### src/rtl/vlc_bit_packer.sv
// vlc_bit_packer: concatenates right-aligned variable-length codewords MSB-first
// into 32-bit words, queued in a small output FIFO. A flush pads the final
// partial word with zeros and tags it as last.
// Optional build macro: VLC_PACKER_BYTE_SWAP_EN -- byte-reverses out_data at the
// FIFO output so the first stream byte lands on bits 7:0.
module vlc_bit_packer #(
  parameter int FIFO_DEPTH = 4
) (
  input  logic        clk,
  input  logic        reset_n,
  input  logic        in_valid,
  output logic        in_ready,
  input  logic [31:0] in_code,
  input  logic [5:0]  in_len,
  input  logic        flush,
  output logic        out_valid,
  input  logic        out_ready,
  output logic [31:0] out_data,
  output logic        out_last,
  output logic        flush_done,
  output logic [31:0] bit_count
);

  localparam int AW = $clog2(FIFO_DEPTH);

  localparam logic [0:0] S_IDLE  = 1'b0;
  localparam logic [0:0] S_FLUSH = 1'b1;

  typedef struct packed {
    logic        last;
    logic [31:0] data;
  } word_t;

  // acc is left-aligned: acc[63] is the oldest pending bit; bits below fill are
  // always zero, which makes the flush zero-padding free.
  logic [63:0] acc, acc_n;
  logic [5:0]  fill, fill_n;
  logic [0:0]  state, state_n;
  logic        rst_done;
  logic        done_n;

  word_t       mem [FIFO_DEPTH];
  logic [AW:0] wr_ptr, rd_ptr;
  logic        full, empty;
  logic        push, pop;
  word_t       push_w;
  word_t       head;

  logic        accept, take_flush;
  logic [5:0]  len_c;
  logic [31:0] code_m;
  logic [63:0] code_al, acc_app;
  logic [6:0]  fill_sum;

  assign empty = (wr_ptr == rd_ptr);
  assign full  = (wr_ptr[AW] != rd_ptr[AW]) && (wr_ptr[AW-1:0] == rd_ptr[AW-1:0]);
  assign pop   = out_ready && !empty;

  // Ready depends only on registered state, never on out_ready.
  assign in_ready   = rst_done && (state == S_IDLE) && !full;
  assign accept     = in_valid && in_ready;
  assign take_flush = flush && in_ready;

  // Clamp length, mask stale upper bits, then left-align below current fill.
  always_comb begin
    len_c    = (in_len > 6'd32) ? 6'd32 : in_len;
    code_m   = (len_c == 6'd32) ? in_code : (in_code & ((32'd1 << len_c) - 32'd1));
    code_al  = {code_m, 32'b0} << (6'd32 - len_c);
    acc_app  = acc | (code_al >> fill);
    fill_sum = {1'b0, fill} + {1'b0, len_c};
  end

  // Packing / flush next-state logic; at most one FIFO push per cycle.
  always_comb begin
    acc_n   = acc;
    fill_n  = fill;
    state_n = state;
    push    = 1'b0;
    push_w  = '0;
    done_n  = 1'b0;
    if (state == S_IDLE) begin
      if (accept) begin
        acc_n  = acc_app;
        fill_n = fill_sum[5:0];
        if (fill_sum >= 7'd32) begin
          push        = 1'b1;
          push_w.data = acc_app[63:32];
          acc_n       = acc_app << 32;
          fill_n      = 6'(fill_sum - 7'd32);
        end
      end
      if (take_flush) state_n = S_FLUSH;
    end else if (!full) begin
      if (fill > 6'd32) begin
        push        = 1'b1;
        push_w.data = acc[63:32];
        acc_n       = acc << 32;
        fill_n      = fill - 6'd32;
      end else begin
        if (fill != 6'd0) begin
          push        = 1'b1;
          push_w.last = 1'b1;
          push_w.data = acc[63:32];
        end
        acc_n   = '0;
        fill_n  = '0;
        state_n = S_IDLE;
        done_n  = 1'b1;
      end
    end
  end

  // Packer state, counters and FIFO pointers.
  always_ff @(posedge clk or negedge reset_n) begin
    if (!reset_n) begin
      acc        <= '0;
      fill       <= '0;
      state      <= S_IDLE;
      rst_done   <= 1'b0;
      flush_done <= 1'b0;
      bit_count  <= '0;
      wr_ptr     <= '0;
      rd_ptr     <= '0;
    end else begin
      acc        <= acc_n;
      fill       <= fill_n;
      state      <= state_n;
      rst_done   <= 1'b1;
      flush_done <= done_n;
      if (accept) bit_count <= bit_count + {26'b0, len_c};
      if (push)   wr_ptr    <= wr_ptr + 1'b1;
      if (pop)    rd_ptr    <= rd_ptr + 1'b1;
    end
  end

  // FIFO storage; contents are don't-care while empty, so no reset needed.
  always_ff @(posedge clk) begin
    if (push) mem[wr_ptr[AW-1:0]] <= push_w;
  end

  assign head      = empty ? '0 : mem[rd_ptr[AW-1:0]];
  assign out_valid = !empty;
  assign out_last  = head.last;
`ifdef VLC_PACKER_BYTE_SWAP_EN
  assign out_data  = {head.data[7:0], head.data[15:8], head.data[23:16], head.data[31:24]};
`else
  assign out_data  = head.data;
`endif

endmodule

### config.mk
export PLATFORM = asap7
export DESIGN_NAME = vlc_bit_packer
export DESIGN_NICKNAME = d
export VERILOG_FILES = /design/src/rtl/vlc_bit_packer.sv
export SDC_FILE = /design/constraint.sdc
export NUM_CORES = 1
export LEC_CHECK = 0
export ABC_CLOCK_PERIOD_IN_PS = 880
export BUFFER_PORTS_ARGS = -buffer_cell BUFx4_ASAP7_75t_R
export CAP_MARGIN = 15
export CORE_ASPECT_RATIO = 1.4
export CORE_UTILIZATION = 50
export CORNER = TC
export DETAILED_ROUTE_END_ITERATION = 16
export PLACE_DENSITY = 0.68
export SLEW_MARGIN = 20
export SYNTH_ARGS = -nofsm -noshare
export SYNTH_HDL_FRONTEND = slang
export SYNTH_SLANG_ARGS = --single-unit
### constraint.sdc
# times in ps, capacitances in fF
create_clock -name clk -period 880 [get_ports clk]
set_input_delay 132 -clock clk [delete_from_list [all_inputs] [get_ports clk]]
set_output_delay 132 -clock clk [all_outputs]
set_load 2 [all_outputs]
Yosys cells after proc, flatten, opt, wreduce, memory -nomap -nowiden
Memories as Yosys holds them, arrays and structs flattened.
Cells that the tools add are included.
{"block": "totals", "reg_bits": 111, "inputBits": 43, "elab_cells": 78, "ram_bits": 132, "mem_count": 1, "out_inout_bits": 68}
{"memory": "mem", "words": 4, "width": 33, "read_ports": 1, "rd_ports_with_merged_regs": 0, "write_ports": 1, "line_no": "42", "text": "word_t mem [FIFO_DEPTH];"}
{"block": "classes", "n_reduce_logical": 11, "n_shift": 3, "n_addsub": 8, "order_cmp": 3, "muxes": 36, "eq_ne": 5, "n_bitwise": 3}
{"operator": "$mux W64", "count": 5}
{"operator": "$mux W32", "count": 5}
{"operator": "$mux W33", "count": 3}
{"operator": "$or A64 B64 Y64", "count": 1}
{"operator": "$shl A64 B6 Y64", "count": 1}
{"operator": "$shr A64 B6 Y64", "count": 1}
{"operator": "$mux W6", "count": 6}
{"operator": "$add A32 B6 Y32", "count": 1}
{"operator": "$and A32 B32 Y32", "count": 1}
{"operator": "$shl A1 B6 Y32 const A", "count": 1}
{"operator": "$sub A32 B1 Y32 const B", "count": 1}
{"operator": "$mux W1", "count": 17}
{"operator": "$gt A6 B6 Y1 const B", "count": 2}
{"operator": "$sub A6 B6 Y6 const B", "count": 2}
{"operator": "$add A6 B6 Y7", "count": 1}
{"operator": "$ge A7 B6 Y1 const B", "count": 1}
{"operator": "$add A3 B1 Y3 const B", "count": 2}
{"operator": "$eq A6 B6 Y1 const B", "count": 1}
{"operator": "$logic_and A1 B1 Y1", "count": 6}
{"operator": "$reduce_bool A6 Y1", "count": 1}
{"operator": "$sub A6 B6 Y6 const A", "count": 1}
{"operator": "$eq A3 B3 Y1", "count": 1}
{"operator": "$eq A2 B2 Y1", "count": 1}
{"operator": "$logic_not A1 Y1", "count": 2}
{"operator": "5 further kinds", "count": 5}

Depth between registers and ports, before layout
Gate-level depths: netlist of run 1.
{"block": "depth", "depth_word": 12, "depth_mapped": 21, "mapped_depth_nobuf": 20}

Worst setup path before layout of run 1
Ideal clock, no wire load.
{"block": "synth_path", "path_type": "input-to-reg", "start": "input port in_len[0]", "end": "register bit_count[30]", "arrival_ps": 849.1, "cell_stages": 21, "n_path_buf": 3, "setup_slack_ps": 12.1, "path_cell_list": "BUFx2 > BUFx2 > BUFx2 > AND3x1 > FAx1 > INVx1 > FAx1 > MAJx2 > MAJx2 > INVx1 > FAx1 > OR3x1 > OR2x2 > OR4x1 > OR5x1 > OR5x1 > OR4x1 > OR5x1 > OR4x1 > OAI21x1 > AND2x2"}
{"block": "synth_via", "elab_chain_len": 3}
{"element": "start: declaration", "line_no": "14", "text": "input logic [5:0] in_len,"}
{"element": "$gt A6 B6 Y1", "line_no": "66", "text": "len_c = (in_len > 6'd32) ? 6'd32 : in_len;"}
{"element": "$mux W6 *", "line_no": "66"}
{"element": "$add A32 B6 Y32 *", "line_no": "130", "text": "if (accept) bit_count <= bit_count + {26'b0, len_c};"}
{"element": "end signal: assignment", "line_no": "130"}
{"element": "end: declaration", "line_no": "21", "text": "output logic [31:0] bit_count"}
Every way passes the cells marked *; elsewhere a longest branch is shown, timed or not.
A chain may end at the register's enable or synchronous reset.

Final worst setup path of run 1
{"block": "layout_path", "start": "input port in_len[5]", "end": "register bit_count[30]"}
Same word-level chain as after synthesis.

==> out/results.ini, run 1 <==
[outcome]
outcome=finished, final reports clean

[clock_tree]
cts_setup_buffers=0
clockRootBuffer=BUFx8
insertion_delay_ps=84
cts-resized-gates=0
clkTransAtPathRegs_ps=18
cts_hold_buf=0
clockBufferDepth=3
h-tree-depth=1
cts-buffers-inserted=14
cts.sinks=243
cts_tree=done

[timing]
finalSetupTns_ps=0
setup_slack_ps=113
max_freq_mhz=1300
slew_violations=0
rsz0062_at_grt=false
setup-violations-final=0
fin_skew_ps=7.62
layout_min_cycle_time_ps=767
tightest_slew_ps=240
period_share=0.872
max_slew_margin=0.250
hold_slack_ps=58.0
finalHoldViolations=0

[routing]
vias=23100
drt_iter0_drc=607
drc=0
viasPerCell=8.92
routed.top_layer=M5
ant_nets=0
drt_wl_total_mm=7.67
wl_m4_um=663
routed-wl-m3_mm=4.23
wire_per_inst_um=2.97
wirelength_m2_mm=2.44
dr.pass1.iters=4

[global_routing]
track_usage=0.134
grt-ovfl-total=0
grt_pass1_wl_mm=11.4
grt_max_degree=135
grt_pass1_vias=20300

[final_layout]
fillerInstances=2933
area_growth_syn_to_layout_pct=7.01
nNetsFinal=2418
drive_above_1_share=0.366
utilization=0.538
diodes=0

[die]
num_rows=104
dieWidth_um=22.1
initial_utilization=0.503
die_h_um=30.2
core_area_um2=564
io_pins=111
die-area_um2=667

[worst_setup_path]
worstPathRequired_ps=941
critPathKind=input pin to flop
endpoint_kind=flop
crit_fanout=4
cp.arrival_ps=829
cp_cell_sequence=BUFx4 -> INVx1 -> AND3x1 -> FAx1 -> INVx1 -> FAx1 -> MAJx2 -> MAJx2 -> INVx1 -> FAx1 -> OR3x1 -> OR2x2 -> OR4x1 -> OR5x1 -> OR5x1 -> OR4x1 -> OR5x1 -> OR4x1 -> OAI21x1 -> AND2x2
ff2ff_path_depth=19
crit_path_top_delay_cell=OR5x1
crit_path_start_kind=input pin
critPathMaxStageDelay_ps=63

[flow_run]
cap_viol_max_count=0

[hold_path]
min_path_type=flop to flop
holdPathStages=1

[synthesis]
synth_top_area_cell=DFFASRHQNx1
yosys-top-cells-count=AO21x1, INVx1, OA21x2, BUFx2, AND2x2
synth_top_flop_cell=DFFHQNx1
ys_ff_latch=243
syn-cell-area_um2=283
yosys_warnings=1
synth_top_cell_area_share=0.148
yosysUniqueCellTypes=43
avgSynthCellArea_um2=0.125
syn_inst=2264
synthTopCellsByArea=DFFASRHQNx1, DFFHQNx1, OA21x2
ys_seq_area_frac=0.284
synthArstFlopShare=0.457
yosysMostFrequentCell=AO21x1

[pwr]
pwr-share-seq=0.245
power_frac_comb=0.656
power_switching_mw=1.08
power_density_nw_per_um2=8380
peakVddDrop_mv=3.95
clockPowerShare=0.099
p_int_mw=1.46
power_switching_share=0.427
p_leak_nw=240

[place]
dpl.hpwl_mm=5.72
numPortBuffers=110
routabilityCongestion=0.634
place_ws_ps=36.7

## layout by cell type, fill, tap and decap left out, drive strengths merged, types with 14 or more instances in the layout
cell type,instances
AND2,169
AND3,69
AND4,34
AO21,201
AO211,22
AO22,23
AO221,49
AO32,59
AOI21,29
AOI22,25
BUF,178
DFFASRHQN,111
DFFHQN,132
INV,196
NAND2,159
NOR2,94
OA21,193
OA211,128
OA22,32
OA31,21
OAI21,45
OR2,44
OR3,63
OR4,26
OR5,14
TIEHI,112
XNOR2,31
## sequential cells by signal, indices dropped and copies added, names as in the netlist, 3 cells and up
| name | count |
|---|---|
| wr_ptr | 3 |
| rd_ptr | 3 |
| fill | 6 |
| bit_count | 32 |
| mem | 132 |
| acc | 64 |
## power groups by stage
stage / clock network (mW) / registers, mW / logic [mW]
floorplan: 0 / 0.622 / 1.37
global placement: 0 / 0.631 / 1.63
detailed placement: 0 / 0.633 / 1.65
CTS: 0.255 / 0.623 / 1.65
global route: 0.263 / 0.629 / 1.73
finish: 0.253 / 0.622 / 1.67
## logic make-up (layout without fill, tap and decap cells)
family	Yosys count	after routing	share of synthesized area
buf+inv	374	375	0.0762
compound gates	904	904	0.388
other cells	1	112	0.000154
xor+xnor	34	34	0.0193
simple gates	697	697	0.225
flops	243	243	0.284
fa+ha+maj	11	11	0.00689
## critical path: cells and delay by family
| family | cells | cell delay (ps) |
|---|---|---|
| adder cells (fa/ha/maj) | 5 | 155 |
| buffers and inverters | 4 | 76 |
| AO/OA/AOI/OAI | 1 | 16 |
| AND/OR/NAND/NOR | 10 | 447 |
## final timing paths
check                           slack (ps)       endpoint    startpoint
worst max-delay path                   113  bit_count[30]     in_len[5]
worst min-delay path                    58        acc[54]       acc[54]
worst max register to register         121  bit_count[30]  bit_count[0]
worst min register to register          58        acc[54]       acc[54]
max in group asynchronous              632  bit_count[28]       reset_n
min in group asynchronous               63        acc[20]       reset_n
## area by class of cell
type	count	area (um2)	share of cell area
Multi-Input combinational cell	1646	181	0.598
Timing Repair Buffer	156	16.0	0.0526
Inverter	195	8.53	0.0281
Tie cell	112	4.90	0.0162
Clock inverter	2	0.423	0.00139
Clock buffer	22	5.64	0.0186
Tap cell	208	6.07	0.0200
Sequential cell	243	80.6	0.266
## routing by layer
layer | track usage | up-vias
M3 | 0.314 | 1693
M1 | - | 8356
M6 | 0 | 0
M7 | 0 | -
M4 | 0.0161 | 215
M5 | 0.0399 | 0
M2 | 0.274 | 12800
## per-stage QoR
stage | power, mW | cells | cell area (um2)
after floorplan | 1.99 | 2375 | 288
after CTS | 2.53 | 2581 | 303
after detailed placement | 2.28 | 2557 | 297
after global routing | 2.62 | 2584 | 303
final | 2.54 | 2584 | 303
after global placement | 2.26 | 2557 | 297
Note: power is estimated with default switching activity, not from simulation.
==> inputs of run 2 (changes only) <==
PLACE_DENSITY = 0.73   (was 0.68)
==> out/results.ini, run 2 (synthesis gave the netlist of run 1 again) <==
[worst_setup_path]
endpoint_kind=flop
crit_path_start_kind=input pin
worstPathRequired_ps=944
r2r-start=bit_count[0]
critPathKind=input pin to flop
ff2ff_path_depth=19
crit_path_start=in_len[5]
cp.arrival_ps=824
critPathMaxStageDelay_ps=63
crit_fanout=4
cp_cell_sequence=BUFx4 -> INVx1 -> AND3x1 -> FAx1 -> INVx1 -> FAx1 -> MAJx2 -> MAJx2 -> INVx1 -> FAx1 -> OR3x1 -> OR2x2 -> OR4x1 -> OR5x1 -> OR5x1 -> OR4x1 -> OR5x1 -> OR4x1 -> OAI21x1 -> AND2x2
crit_end=bit_count[30]
regToRegSetupSlack_ps=126
crit_path_top_delay_cell=OR5x1
r2r_end=bit_count[30]

[timing]
layout_min_cycle_time_ps=761
fin_skew_ps=7.74
setup-violations-final=0
finalSetupTns_ps=0
hold_slack_ps=57.8
tightest_slew_ps=240
rsz0062_at_grt=false
period_share=0.864
max_slew_margin=0.250
max_freq_mhz=1310
finalHoldViolations=0
slew_violations=0

[place]
post-place-cells=2555
dpl.hpwl_mm=5.53
numPortBuffers=110
routabilityCongestion=0.659
placed_area_um2=296

[routing]
wl_m4_um=650
vias=23000
routed-wl-m3_mm=4.03
wirelength_m2_mm=2.35
dr.pass1.iters=4
drt_wl_total_mm=7.40
drc=0
drt_iter0_drc=663
wire_per_inst_um=2.87
viasPerCell=8.90
ant_nets=0

[clock_tree]
cts_setup_buffers=0
h-tree-depth=1
clockRootBuffer=BUFx8
clkTransAtPathRegs_ps=19
cts_hold_buf=0
cts.sinks=243
cts-buffers-inserted=14
clockBufferDepth=3
cts-resized-gates=0
insertion_delay_ps=84
cts_tree=done

[final_layout]
postLayoutCellArea_um2=304
area_growth_syn_to_layout_pct=7.09
drive_above_1_share=0.365
final_cells=2581
diodes=0
final_common_cell=AO21x1
largest_reg_flops=132
utilization=0.538
layout_common_cells=AO21x1, INVx1, OA21x2, AND2x2, NAND2x1
nNetsFinal=2415

[outcome]
outcome=finished, final reports clean

[global_routing]
grt_max_degree=135
grt-ovfl-total=0
grt_pass1_vias=20400
track_usage=0.130
grt_pass1_wl_mm=11.2

[flow_run]
cap_viol_max_count=0

[die]
core_area_um2=564
die-area_um2=667
die_h_um=30.2
initial_utilization=0.503
dieWidth_um=22.1
num_rows=104
io_pins=111

[pwr]
peakVddDrop_mv=3.50
power_density_nw_per_um2=8380
p_leak_nw=240

[hold_path]
min_path_type=flop to flop

## run 2: changes by cell type in the layout (fill, tap and decap cells not counted), sizes merged
cell / previous run / this run
BUF: 178 / 174
CKINVDC: 1 / 2
## run 2: layer usage
layer,part of all wire,vias to the layer above,track usage
M7,0.0041,-,0.00377
M6,0.00041,8,0.000191
M5,0.045,13,0.0437
M4,0.088,218,0.0158
M3,0.54,1617,0.299
M2,0.32,12800,0.267
M1,-,8350,-
## run 2: worst max-delay path: cells and delay by family
family          cells  cell delay (ps)
simple gates       10              445
fa+ha+maj           5              153
buf+inv             4               75
compound gates      1               16
## run 2: how the worst min path moves through the flow
stage	from	end	depth (start not counted)
final	acc[15]	acc[15]	1
after global routing	acc[28]	acc[28]	1
after CTS	acc[54]	acc[54]	1
after detailed placement	acc[54]	acc[54]	1
after global placement	acc[15]	acc[15]	1
after floorplan	acc[54]	acc[54]	1
## run 2: metrics by stage
step	power [mW]	setup WS (ps)
after floorplan	1.99	12.1
after global placement	2.25	42.0
after detailed placement	2.27	38.2
after CTS	2.52	122
after global routing	2.62	102
final	2.54	119
## run 2: final cells by class
| cell class | count | area (um2) |
|---|---|---|
| timing repair buffer | 153 | 15.8 |
| multi-input combinational | 1646 | 181 |
| tap | 208 | 6.07 |
| clock buffer | 21 | 5.64 |
| sequential | 243 | 80.6 |
| tie | 112 | 4.90 |
| inverter | 195 | 8.53 |
| fill | 2907 | 261 |
| clock inverter | 3 | 0.802 |
## run 2: power breakdown
part	internal [mW]	switching, mW
sequential	0.530	0.0927
combinational	0.794	0.870
clock	0.138	0.119
==> inputs of run 3 (changes only) <==
CORE_UTILIZATION = 57   (was 50)
PLACE_DENSITY = 0.81   (was 0.73)
==> out/results.ini, run 3 (synthesis gave the netlist of run 1 again) <==
[worst_setup_path]
endpoint_kind=flop
critPathMaxStageDelay_ps=63
cp_cell_sequence=BUFx4 -> INVx1 -> AND3x1 -> FAx1 -> INVx1 -> FAx1 -> MAJx2 -> MAJx2 -> INVx1 -> FAx1 -> OR3x1 -> OR2x2 -> OR4x1 -> OR5x1 -> OR5x1 -> OR4x1 -> OR5x1 -> OR4x1 -> OAI21x1 -> AND2x2
critPathKind=input pin to flop
cp.arrival_ps=830
crit_path_start_kind=input pin
crit_fanout=4
worstPathRequired_ps=942
crit_path_top_delay_cell=OR5x1

[clock_tree]
cts.sinks=243
cts-buffers-inserted=13
cts-resized-gates=0
clkTransAtPathRegs_ps=18
clockBufferDepth=3
clockRootBuffer=BUFx8
cts_tree=done
h-tree-depth=1
cts_hold_buf=0
cts_setup_buffers=0
insertion_delay_ps=83

[timing]
fin_skew_ps=8.28
setup-violations-final=0
period_share=0.872
finalHoldViolations=0
max_slew_margin=0.185
layout_min_cycle_time_ps=767
tightest_slew_ps=261
finalSetupTns_ps=0
slew_violations=0
max_freq_mhz=1300
rsz0062_at_grt=false

[global_routing]
grt_pass1_vias=20400
track_usage=0.143
grt_max_degree=135
grt-ovfl-total=0
grt_pass1_wl_mm=11.0

[place]
routabilityCongestion=0.634
numPortBuffers=110
dpl.hpwl_mm=5.46

[pwr]
power_frac_comb=0.657
pwr-share-seq=0.247
power_switching_share=0.427
p_leak_nw=238
peakVddDrop_mv=3.51
clockPowerShare=0.096
power_switching_mw=1.08
p_int_mw=1.44
power_density_nw_per_um2=8350

[die]
die_h_um=28.4
die-area_um2=592
dieWidth_um=20.8
core_area_um2=492
initial_utilization=0.576
io_pins=111
num_rows=97

[final_layout]
layout_common_cells=AO21x1, INVx1, OA21x2, AND2x2, NAND2x1
diodes=0
largest_reg_flops=132
area_growth_syn_to_layout_pct=6.34
drive_above_1_share=0.363
final_common_cell=AO21x1
utilization=0.612
nNetsFinal=2411

[flow_run]
cap_viol_max_count=0

[routing]
drc=0
ant_nets=0
dr.pass1.iters=4
drt_iter0_drc=694
drt_wl_total_mm=7.31
vias=23200
wire_per_inst_um=2.86
viasPerCell=9.06

[hold_path]
min_path_type=flop to flop

[outcome]
outcome=finished, final reports clean

-- run 3: cell count changes in the layout (fill, tap and decap cells not counted), moves of 2 or more --
cell and delta:
BUFx24 -2, BUFx2 -2, BUFx16f -2, BUFx3 -2, BUFx6f +2
-- run 3: worst max-delay path: cells and delay by family --
family	cells	cell delay, ps
buf+inv	4	76
compound gates	1	17
fa+ha+maj	5	157
simple gates	10	445
-- run 3: per-stage QoR --
step	total power [mW]	setup slack (ps)	hold slack (ps)	instances	cell area (um2)
after floorplan	1.99	12.1	55.2	2375	288
after global placement	2.24	43.8	57.0	2540	296
after detailed placement	2.27	35.4	57.5	2540	296
after CTS	2.50	116	56.7	2561	301
after global routing	2.59	99.7	59.2	2561	301
final	2.52	113	57.3	2561	301
-- run 3: power groups by stage --
stage,combinational [mW],sequential [mW],clock (mW)
2_1_floorplan,1.37,0.622,0
3_3_place_gp,1.61,0.631,0
3_5_place_dp,1.63,0.634,0
4_1_cts,1.64,0.623,0.240
5_1_grt,1.71,0.630,0.248
6_report,1.65,0.623,0.241
-- run 3: cell type report --
| cell class | count | area (um2) |
|---|---|---|
| clock buffer | 19 | 5.15 |
| clock inverter | 2 | 0.423 |
| fill | 2549 | 191 |
| inverter | 195 | 8.53 |
| multi-input combinational | 1646 | 181 |
| sequential | 243 | 80.6 |
| tap | 194 | 5.66 |
| tie | 112 | 4.90 |
| timing repair buffer | 150 | 15.0 |
-- run 3: worst paths after layout --
kind / startpoint / endpoint / slack, ps / cells after the start
max: in_len[5] / bit_count[30] / 113 / 20
min: acc[28] / acc[28] / 57 / 1
max reg2reg: bit_count[0] / bit_count[30] / 120 / 19
min reg2reg: acc[28] / acc[28] / 57 / 1
max in group asynchronous: reset_n / acc[27] / 626 / 2
min in group asynchronous: reset_n / acc[18] / 67 / 1
-- run 3: routing by layer --
layer  vias to the layer above  track usage  wire, um
M7                           -            0         0
M6                           0            0         0
M5                           2       0.0533       425
M4                         292       0.0186       780
M3                        2061        0.334      3970
M2                       12500        0.283      2130
M1                        8340            -         -
